<file path="config.mk">
export PLATFORM = ihp-sg13g2
export DESIGN_NAME = pri_encoder_sched
export DESIGN_NICKNAME = d
export VERILOG_FILES = /design/src/rtl/pri_encoder_sched.sv
export SDC_FILE = /design/constraint.sdc
export NUM_CORES = 1
export LEC_CHECK = 0
export ABC_AREA = 1
export BUFFER_PORTS_ARGS = -buffer_cell sg13g2_buf_4
export CAP_MARGIN = 20
export CORE_UTILIZATION = 25
export DETAILED_ROUTE_END_ITERATION = 10
export GPL_TIMING_DRIVEN = 0
export HOLD_SLACK_MARGIN = 0.02
export RECOVER_POWER = 50
export SYNTH_ARGS = -nofsm -noshare
export SYNTH_HDL_FRONTEND = slang
export SYNTH_SLANG_ARGS = --single-unit
</file>
<file path="constraint.sdc">
create_clock -name clk -period 2.2 [get_ports clk]
set_clock_uncertainty 0.2 [all_clocks]
set_input_delay 0.44 -clock clk [delete_from_list [all_inputs] [get_ports clk]]
set_output_delay 0.44 -clock clk [all_outputs]
set_load 0.03 [all_outputs]
</file>
<file path="src/rtl/pri_encoder_sched.sv">
// Registered fixed-priority request scheduler.
// Request pulses set sticky pending bits. The highest-priority pending
// index is issued over a valid/ready handshake. An issued bit is cleared
// only in the cycle the consumer accepts it.
module pri_encoder_sched #(
  parameter int N         = 8,
  parameter bit MSB_FIRST = 1'b1,
  localparam int W        = (N > 1) ? $clog2(N) : 1
) (
  input  logic         clk,
  input  logic         rst,
  input  logic [N-1:0] req_in,
  input  logic         flush,
  input  logic         out_ready,
  output logic         out_valid,
  output logic [W-1:0] out_idx,
  output logic [N-1:0] pending,
  output logic         req_merged
);

  logic [N-1:0] pending_q, pending_d;
  logic         out_valid_q, out_valid_d;
  logic [W-1:0] out_idx_q, out_idx_d;
  logic         req_merged_q, req_merged_d;

  logic         acc;
  logic         load;
  logic [N-1:0] clr;
  logic [N-1:0] pend_nx;

  // Fixed-priority pick. An empty vector yields 0, so out_idx stays 0 when idle.
  function automatic logic [W-1:0] prio_sel(input logic [N-1:0] v);
    logic [W-1:0] sel;
    sel = '0;
    if (MSB_FIRST) begin
      for (int i = 0; i < N; i++) begin
        if (v[i]) sel = W'(i);
      end
    end else begin
      for (int i = N - 1; i >= 0; i--) begin
        if (v[i]) sel = W'(i);
      end
    end
    return sel;
  endfunction

  // Next-state: clear on accept, set from requests (set beats clear), reload output when free.
  always_comb begin
    acc  = out_valid_q & out_ready;
    load = ~out_valid_q | out_ready;
    clr  = '0;
    for (int i = 0; i < N; i++) begin
      clr[i] = acc && (out_idx_q == W'(i));
    end
    pend_nx = (pending_q & ~clr) | req_in;

    pending_d    = pend_nx;
    out_valid_d  = out_valid_q;
    out_idx_d    = out_idx_q;
    req_merged_d = |(req_in & pending_q & ~clr);

    // A stalled output stays frozen; newer requests only land in pending.
    if (load) begin
      out_valid_d = |pend_nx;
      out_idx_d   = prio_sel(pend_nx);
    end

    // Flush drops everything, including requests arriving in the same cycle.
    if (flush) begin
      pending_d    = '0;
      out_valid_d  = 1'b0;
      out_idx_d    = '0;
      req_merged_d = 1'b0;
    end
  end

  // State registers with asynchronous clear.
  always_ff @(posedge clk or posedge rst) begin
    if (rst) begin
      pending_q    <= '0;
      out_valid_q  <= 1'b0;
      out_idx_q    <= '0;
      req_merged_q <= 1'b0;
    end else begin
      pending_q    <= pending_d;
      out_valid_q  <= out_valid_d;
      out_idx_q    <= out_idx_d;
      req_merged_q <= req_merged_d;
    end
  end

  assign out_valid  = out_valid_q;
  assign out_idx    = out_idx_q;
  assign pending    = pending_q;
  assign req_merged = req_merged_q;

endmodule
</file>
Word level (Yosys, flattened, before mapping)

Cells that the tools add are included.

Logic and storage cells: 44
Output and inout bits: 13
Flip-flop bits (word level): 13
Bits of input ports: 12

Multiplexer cells: 13
Reduce and logical (&&, ||, !) cells: 12
Bitwise operators: 8
Eq/ne operators: 7

Operators with widths:

| kind                                                            | count |
|---|---|
| 8-bit AND                                                       | 3 |
| 3-bit 2-to-1 mux                                                | 8 |
| 8-bit OR reduction                                              | 2 |
| 3-bit == test, second input constant                            | 4 |
| 1-bit logical AND                                               | 8 |
| 8-bit 2-to-1 mux                                                | 1 |
| 8-bit NOT                                                       | 1 |
| 8-bit bitwise OR                                                | 1 |
| 3-bit by 2-bit == test with 1-bit output, second input constant | 2 |
| 1-bit 2-to-1 mux                                                | 4 |
| 3-bit by 1-bit == test with 1-bit output, second input constant | 1 |
| 3-bit zero test                                                 | 1 |
| 2-bit nonzero test                                              | 1 |
| 1-bit AND                                                       | 1 |
| 1-bit NOT                                                       | 1 |
| 1-bit bitwise OR                                                | 1 |

Depth between registers and ports, before layout

Gate-level depths: netlist of the first run.

Word-level depth: 14
Depth in mapped cells: 11
Mapped depth without buffers: 11

Worst setup path before layout of the first run

No wires, ideal clock.

Path kind: input to register
Start point: input out_ready
End point: register out_idx_q[1] (netlist: out_idx[1])
Stages on the path: 10
Data arrival time: 1.008 ns
Path buffers: 0
Path slack: 0.863 ns
Setup time: 0.129 ns
Data required time: 1.871 ns
Cells stage by stage: nand2_2 nor2_2 nand2_1 nand2_2 nand2_2 nor2_2 nand2_1 nand2_1 nand3_1 o21ai_1

Word-level cells in the longest chain between the ends: 13

RTL lines:

| item                           | line | source |
|---|---|---|
| from (decl)                    | 14   | `input logic out_ready,` |
| 1-bit AND                      | 49   | `acc = out_valid_q & out_ready;` |
| 1-bit logical AND              | 53   | `clr[i] = acc && (out_idx_q == W'(i));` |
| 8-bit NOT                      | 55   | `pend_nx = (pending_q & ~clr) \| req_in;` |
| 8-bit AND                      | 55   |  |
| 8-bit bitwise OR               | 55   |  |
| 3-bit 2-to-1 mux (6 in series) | 37   | `if (v[i]) sel = W'(i);` |
| 3-bit 2-to-1 mux               | 63   | `if (load) begin` |
| 3-bit 2-to-1 mux               | 69   | `if (flush) begin` |
| to (signal assigned)           | 87   | `out_idx_q <= out_idx_d;` |
| to (decl)                      | 23   | `logic [W-1:0] out_idx_q, out_idx_d;` |

Parallel ways exist; a longest one is shown, timed or not. The select of a mux whose other input is x is not followed.
A chain may end at the register's enable or synchronous reset.

Worst setup path after layout of the first run

Ends and elaborated chain as after synthesis.

==> run_results.csv, run 1 <==
group,metric,value,unit
critical_path,crit_top_cell,"nand2_1",
critical_path,rrSetupSlack,0.89,ns
critical_path,cp.required,2.06,ns
power,irDropWorstVdd,0.00339,V
clocking,cts-htree-levels,1,
timing,tns,0,ns
critical_path,arrival,1.30,ns
synth,synth-seq-cells,13,
finish,syn2layout_area_growth,28.3,%
floorplanning,die_area,12000,um^2
critical_path,path_max_fanout,4,
critical_path,reg2reg_from,"out_valid$_DFFE_PP0P_",
floorplanning,io_pins,25,
clocking,cts_tree,"done",
floorplanning,num_rows,19,
routing,drc,0,
clocking,clkTransAtPathRegs,0.04,ns
synth,synth_cells,96,
timing,finalCritPeriodShare,0.656,
critical_path,startpoint,"out_ready",
clocking,clock_sinks,13,
routing,drt_wl_total,2620,um
timing,drv_fanout,0,
floorplanning,die_w,109,um
global_routing,grt_pass1_vias,745,
clocking,cts.path.max_buffers,2,
critical_path,critPathSlowestCell,"nor2b_1",
clocking,postCtsHoldBufs,0,
synth,ys_seq_area_frac,0.461,
synth,avgSynthCellArea,14.4,um^2
timing,rsz0062_at_grt,"no",
timing,slew_headroom,0.911,
power,leakage,228,nW
synth,netlist_area,1380,um^2
placed_design,dpl.hpwl,2290,um
routing,wl_metal2,1280,um
power,power.total,0.549,mW
timing,finalHoldViolCount,0,
routing,wl_metal4,5,um
routing,drtAntennaViolNets,0,
clocking,worstSkewPairLatency,0.17,ns
global_routing,grt_overflow_total,0,
power,power_density,309,nW/um^2
routing,first_iter_violations,27,
synth,synth.most_common_cell,"nand2_1",
routing,vias,652,
outcome,status,"completed",
critical_path,startpoint_type,"primary input",
critical_path,critical_path_class,"primary input to flip-flop",
critical_path,worstPathCellList,"buf_4 -> nand2_1 -> nor2b_1 -> nand2_1 -> a21oi_2 -> nand2_1 -> nand2_1 -> nand2_1 -> nand3_1 -> o21ai_1",
routing,first_pass_iters,4,
synth,synth_ff_type,"dfrbpq_1",
timing,fmax,693,MHz
synth,syn-num-nets,108,
global_routing,grt_pass1_wl,4370,um
clocking,cts.repair.resized,0,
routing,post_drt_wl_per_cell,20.6,um
clocking,clock-root-buffer,"buf_4",
timing,setup_viol,0,
floorplanning,core,5310,um^2
timing,min_period,1.44,ns
routing,vias_per_cell,5.13,
finish,nets,140,
clocking,numCtsBuffers,3,
timing,setup_ws,0.758,ns
synth,yosysTopAreaCell,"dfrbpq_1",
placed_design,place_congestion,0.486,
routing,route.metal3.wl,1330,um
global_routing,groute.usage.overall,0.0334,
run,max-cap-violations,0,
synth,yosysTopAreaCellShare,0.461,
timing,worst_pin_slew,0.224,ns
critical_path,end_kind,"flip-flop",
synth,synth_warnings,1,
finish,drive_above_1_share,0.346,
floorplanning,die-height,109,um
synth,synth_common_cells,"nand2_1 (16), dfrbpq_1 (13), inv_1 (10), nor2_1 (10), nand2_2 (8)",
timing,slew_violations,0,
clocking,postCtsSetupBuffers,0,
synth,synth_area_leaders,"dfrbpq_1 (46%), nand2_1 (8.4%), nand2_2 (6.3%)",
floorplanning,start_util,0.260,
global_routing,grt_max_degree,9,
finish,num_antenna_cells,0,
synth,synth_cell_types,21,
critical_path,cpPeakStageDelay,0.17,ns
floorplanning,taps,0,
placed_design,dp_worst_setup_slack,0.691,ns
placed_design,portBuffers,24,
hold_path,hp-start,"out_idx[2]$_DFFE_PP0P_",
hold_path,min_path_type,"flip-flop to flip-flop",
global_routing,antenna_found_initial,0,
-- metal layers --
metal / up-vias / GRT usage / part of all wire
Metal1: 375 / - / -
Metal2: 273 / 0.0726 / 0.49
Metal3: 4 / 0.0621 / 0.51
Metal4: 0 / 0 / 0.0019
Metal5: - / 0 / 0
-- cell usage in the layout (no fill, tap or decap), drive strengths merged --
cell,Yosys,layout
buf,1,30
nand4,1,1
nor2b,3,3
a21oi,6,6
o21ai,6,6
dlygate4sd2,0,1
and2,2,2
dfrbpq,13,13
nor3,3,3
nand2b,7,7
nor2,13,13
nand3,5,5
nand2,24,24
inv,12,13
-- flip-flops by register name, summed over array words and instances (netlist names) --
signal	count
out_valid	1
pending	8
req_merged	1
out_idx	3
-- kinds of logic after synthesis --
kind of cell	share of synthesized area
compound gates	0.0906
simple gates	0.390
buf+inv	0.0591
flops	0.461
-- critical path, delay by kind of cell --
kind	cells	cell delay, ns
buffers and inverters	1	0.07
and+or+nand+nor	7	0.65
AOI/OAI and AO/OA	2	0.15
-- worst paths after layout --
kind                                           to  cells past startpoint
setup / recovery           out_idx[1]$_DFFE_PP0P_                     10
hold / removal             out_idx[2]$_DFFE_PP0P_                      2
setup reg to reg           out_idx[1]$_DFFE_PP0P_                      9
hold reg to reg            out_idx[2]$_DFFE_PP0P_                      2
max in group asynchronous  out_idx[1]$_DFFE_PP0P_                      3
min in group asynchronous    pending[1]$_DFF_PP0_                      3
-- where the power goes --
part / internal (mW) / switching, mW / total (mW)
combinational: 0.0476 / 0.0555 / 0.103
clock: 0.0516 / 0.0487 / 0.101
sequential: 0.336 / 0.00924 / 0.345
total: 0.435 / 0.113 / 0.549
-- area by class of cell --
cell class | count | area, um^2
repair buffers | 27 | 363
clock buffers | 3 | 43.5
inverters | 12 | 72.6
multi-input cells | 70 | 644
plain buffers | 1 | 9.07
fillers | 371 | 3530
clock inverters | 1 | 5.44
flip-flops and latches | 13 | 637
-- metrics by stage --
stage	std cells	utilization	instance area, um^2	hold WS, ns
2_1_floorplan	96	-	1380	0.181
3_3_place_gp	120	0.326	1730	0.119
3_5_place_dp	123	0.330	1750	0.117
4_1_cts	127	0.339	1800	0.131
5_1_grt	127	0.334	1770	0.158
6_report	127	0.334	1770	0.126
No activity file was read; power rests on OpenSTA's default activity.
==> inputs of run 2 (changes only) <==
- clock period: 2.2 -> 1.4 ns (I/O delays scaled with it)
==> run 2 against run 1 <==
Net effect: sequential cell count is the same; critical path depth did not move; core utilization is essentially flat; sequential power increased by 57%; worst setup slack worse by 0.59 ns; non-clock buffer count unchanged; total power grew 57%; first-iteration DRC count shrank 7.4%; final cell count did not move; combinational power increased by 57%; highest routed layer is now Metal3.
==> run_results.csv, run 2 (synthesis gave the netlist of run 1 again) <==
group,metric,value,unit
routing,post_drt_wl_per_cell,20.7,um
timing,fmax,812,MHz
finish,instances_no_fill,127,
floorplanning,die_area,12000,um^2
global_routing,groute.usage.overall,0.0334,
run,max-cap-violations,0,
critical_path,worstPathCellList,"nand2_1 -> nor2_2 -> nand2_1 -> nand2_2 -> nand2_2 -> nor2_2 -> nand2_1 -> nand2_1 -> nand3_1 -> o21ai_1",
global_routing,grt_pass1_wl,4370,um
timing,drv_fanout,0,
critical_path,cp.required,1.24,ns
placed_design,dpl.cell_count,123,
finish,drive_above_1_share,0.354,
critical_path,startpoint_type,"flip-flop",
global_routing,grt_pass1_vias,745,
timing,slew_headroom,0.910,
global_routing,grt_overflow_total,0,
critical_path,path_max_fanout,4,
routing,vias_per_cell,5.11,
clocking,worstSkewPairLatency,0.17,ns
clocking,cts.repair.resized,0,
finish,n_fill_cell,370,
power,power.total,0.862,mW
timing,tns,0,ns
finish,largest_register_ffs,8,
critical_path,critPathSlowestCell,"dfrbpq_1",
floorplanning,start_util,0.260,
critical_path,crit_top_cell,"nand2_1",
placed_design,dpl.hpwl,2290,um
clocking,numCtsBuffers,3,
power,power_density,486,nW/um^2
routing,first_pass_iters,4,
finish,syn2layout_area_growth,28.2,%
timing,rsz0062_at_grt,"no",
routing,vias,649,
clocking,postCtsHoldBufs,0,
clocking,clock_sinks,13,
timing,setup_ws,0.169,ns
timing,finalHoldViolCount,0,
floorplanning,die-height,109,um
power,leakage,229,nW
finish,final_cell_mix,"buf_4 (23), nand2_1 (18), dfrbpq_1 (13)",
routing,first_iter_violations,25,
finish,final_core_util,0.334,
timing,setup_viol,0,
clocking,cts_tree,"done",
outcome,status,"completed",
global_routing,grt_max_degree,9,
finish,final_common_cell,"buf_4",
timing,finalCritPeriodShare,0.880,
global_routing,antenna_found_initial,0,
hold_path,min_path_type,"primary input to flip-flop",
routing,drt_wl_total,2630,um
critical_path,cpPeakStageDelay,0.20,ns
floorplanning,io_pins,25,
timing,holdWs,0.0826,ns
clocking,clkTransAtPathRegs,0.05,ns
clocking,postCtsSetupBuffers,0,
floorplanning,core,5310,um^2
placed_design,portBuffers,24,
power,irDropWorstVdd,0.00591,V
finish,nets,140,
floorplanning,taps,0,
clocking,clock-root-buffer,"buf_4",
placed_design,place_congestion,0.486,
finish,final_area,1770,um^2
critical_path,arrival,1.08,ns
timing,slew_violations,0,
placed_design,dp_worst_setup_slack,0.0515,ns
placed_design,placed_cell_area,1750,um^2
floorplanning,die_w,109,um
timing,worst_pin_slew,0.224,ns
timing,min_period,1.23,ns
routing,drtAntennaViolNets,0,
critical_path,end_kind,"flip-flop",
clocking,cts-htree-levels,1,
routing,drc,0,
clocking,cts.path.max_buffers,2,
floorplanning,num_rows,19,
finish,num_antenna_cells,0,
critical_path,critical_path_class,"flip-flop to flip-flop",
## run 2: worst max-delay path: cells and delay by family (launching register included)
kind	cells	cell delay, ns
flops	1	0.20
compound gates	1	0.04
simple gates	9	0.67
## run 2: area by class of cell
type                            count  area (um^2)  share of cell area
Sequential cell                    13          637               0.359
Clock inverter                      1         5.44             0.00307
Buffer                              1         9.07             0.00512
Timing Repair Buffer               27          348               0.197
Inverter                           12         72.6              0.0409
Clock buffer                        3         43.5              0.0246
Multi-Input combinational cell     70          657               0.371
## run 2: worst paths after layout
path / start / end / slack, ns / depth (start not counted)
min: req_in[3] / pending[3]$_DFF_PP0_ / 0.08 / 3
min in group asynchronous: rst / pending[1]$_DFF_PP0_ / 0.43 / 3
max: out_valid$_DFFE_PP0P_ / out_idx[1]$_DFFE_PP0P_ / 0.17 / 10
max in group asynchronous: rst / out_idx[1]$_DFFE_PP0P_ / 0.47 / 3
min reg2reg: out_idx[2]$_DFFE_PP0P_ / out_idx[2]$_DFFE_PP0P_ / 0.13 / 2
max reg2reg: out_valid$_DFFE_PP0P_ / out_idx[1]$_DFFE_PP0P_ / 0.17 / 10
## run 2: where the power goes
part           total [mW]  internal [mW]  switching (mW)
combinational       0.162         0.0733          0.0884
sequential          0.542          0.528          0.0145
clock               0.158         0.0812          0.0765
## run 2: layer usage
metal / vias to the layer above / wire, um / part of all wire / track usage
Metal5: - / 0 / 0 / 0
Metal4: 0 / 0 / 0 / 0
Metal3: 0 / 1330 / 0.51 / 0.0621
Metal2: 275 / 1300 / 0.49 / 0.0726
Metal1: 374 / - / - / -
==> inputs of run 3 (changes only) <==
==> constraint.sdc (replaced) <==
create_clock -name clk -period 1.4 [get_ports clk]
set_clock_uncertainty 0.2 [all_clocks]
set_input_delay 0 -clock clk [delete_from_list [all_inputs] [get_ports clk]]
set_output_delay 0 -clock clk [all_outputs]
set_load 0.03 [all_outputs]
==> run 3 against run 2 <==
Net effect: fmax is 8.3% lower; routed wire length is 3.6% higher; via count is 7.9% higher; clock power hardly changed; sequential share of layout area is 3.0 points lower; critical path depth is 2 lower; global-route usage is 0.060 points higher; core utilization is 3.0 points higher; worst hold slack better by 0.041 ns; sequential power hardly changed; combinational power is 7% higher; worst setup slack worse by 0.11 ns; critical endpoint is now pending[2]$_DFF_PP0_; largest cell class unchanged; highest routed layer is now Metal4.
==> run_results.csv, run 3 (synthesis gave the netlist of run 1 again) <==
group,metric,value,unit
routing,drt_wl_total,2720,um
finish,syn2layout_area_growth,39.9,%
timing,finalHoldViolCount,0,
floorplanning,die_area,12000,um^2
floorplanning,taps,0,
global_routing,grt_overflow_total,0,
placed_design,portBuffers,24,
placed_design,dpl.hpwl,2290,um
routing,wl_metal4,8,um
power,irDropWorstVdd,0.00314,V
global_routing,grt_pass1_vias,790,
timing,worst_pin_slew,0.225,ns
clocking,clock_sinks,13,
floorplanning,start_util,0.260,
critical_path,end_kind,"flip-flop",
finish,final_common_cell,"buf_1",
clocking,numCtsBuffers,3,
power,intPower,0.690,mW
routing,wl_metal2,1370,um
routing,drc,0,
floorplanning,core,5310,um^2
routing,first_iter_violations,28,
clocking,clock-root-buffer,"buf_4",
finish,largest_register_ffs,8,
global_routing,antenna_found_initial,0,
power,p_clk_frac,0.181,
global_routing,grt_max_degree,9,
finish,seq_area,637,um^2
routing,vias_per_cell,4.93,
routing,vias,700,
run,max-cap-violations,0,
power,leakage,221,nW
power,combPwrFrac,0.199,
floorplanning,num_rows,19,
finish,drive_above_1_share,0.261,
routing,drtAntennaViolNets,0,
clocking,cts-htree-levels,1,
hold_path,min_path_type,"flip-flop to flip-flop",
timing,rsz0062_at_grt,"no",
outcome,status,"completed",
timing,finalCritPeriodShare,0.959,
critical_path,cp.required,1.26,ns
routing,first_pass_iters,4,
clocking,clkTransAtPathRegs,0.05,ns
floorplanning,io_pins,25,
clocking,cts.repair.resized,0,
timing,slew_headroom,0.910,
clocking,cts_tree,"done",
finish,multi_input_area,664,um^2
global_routing,groute.usage.overall,0.0340,
finish,num_antenna_cells,0,
critical_path,critical_path_class,"primary input to flip-flop",
floorplanning,die-height,109,um
routing,route.metal3.wl,1340,um
timing,fmax,745,MHz
timing,tns,0,ns
finish,final_cell_mix,"buf_1 (18), nand2_1 (16), buf_4 (13), dlygate4sd3_1 (13), dfrbpq_1 (13)",
power,power.total,0.873,mW
finish,n_fill_cell,356,
critical_path,arrival,1.20,ns
hold_path,hold_depth,2,
power,seqPwrFrac,0.620,
routing,post_drt_wl_per_cell,19.1,um
power,power_density,452,nW/um^2
power,sw_frac_of_total,0.209,
clocking,cts.path.max_buffers,2,
timing,drv_fanout,0,
clocking,worstSkewPairLatency,0.17,ns
placed_design,place_congestion,0.486,
power,power_switching,0.183,mW
finish,nets,155,
critical_path,path_max_fanout,4,
timing,min_period,1.34,ns
timing,setup_viol,0,
global_routing,grt_pass1_wl,4520,um
floorplanning,die_w,109,um
timing,slew_violations,0,
critical_path,startpoint_type,"primary input",
critical_path,r2r.worst_path.cells,6,
[run 3: repair_timing]
action,CTS,global route
hold endpoints to repair,15,0
setup buffers,0,2
hold buffers,13,0
setup endpoints to repair,0,1
[run 3: power groups by stage]
stage                     Clock (mW)  Sequential, mW  Combinational (mW)
after floorplan                    0           0.573              0.0728
after CTS                      0.161           0.543               0.194
final                          0.158           0.541               0.174
after global routing           0.178           0.544               0.192
after detailed placement           0           0.549               0.169
after global placement             0           0.548               0.167
[run 3: per-stage QoR]
stage               utilization  hold WS, ns  instance area, um^2  cells  setup WS [ns]
finish                    0.364        0.123                 1930    142         0.0573
global route              0.364        0.151                 1930    142        0.00121
CTS                       0.379        0.131                 2010    140         0.0617
detailed placement        0.330      -0.0118                 1750    123          0.207
global placement          0.326      -0.0138                 1730    120          0.211
floorplan                     -      -0.0965                 1380     96          0.207
[run 3: final timing paths]
path	startpoint	endpoint	slack, ns
worst max-delay path	out_ready	pending[2]$_DFF_PP0_	0.06
worst min-delay path	out_idx[2]$_DFFE_PP0P_	out_idx[2]$_DFFE_PP0P_	0.12
worst max register to register	out_idx[1]$_DFFE_PP0P_	pending[2]$_DFF_PP0_	0.11
worst min register to register	out_idx[2]$_DFFE_PP0P_	out_idx[2]$_DFFE_PP0P_	0.12
max in group asynchronous	rst	out_idx[1]$_DFFE_PP0P_	0.38
min in group asynchronous	rst	pending[1]$_DFF_PP0_	0.52
[run 3: layer usage]
metal | up-vias | track usage | share of wire
Metal4 | 0 | 0 | 0.0029
Metal3 | 6 | 0.0624 | 0.49
Metal5 | - | 0 | 0
Metal1 | 406 | - | -
Metal2 | 288 | 0.0751 | 0.50
[run 3: cell type report]
| type | count | share of cell area |
|---|---|---|
| Clock inverter | 1 | 0.00281 |
| Multi-Input combinational cell | 70 | 0.343 |
| Sequential cell | 13 | 0.329 |
| Clock buffer | 3 | 0.0225 |
| Buffer | 1 | 0.00469 |
| Timing Repair Buffer | 42 | 0.260 |
| Inverter | 12 | 0.0375 |
[run 3: worst max-delay path, stage by stage]
cell           delay (ns)
dlygate4sd3_1        0.35
buf_4                0.09
nand2_2              0.06
nor2b_2              0.10
nand2_2              0.08
a21oi_2              0.10
dlygate4sd3_1        0.39
nor2_1               0.03
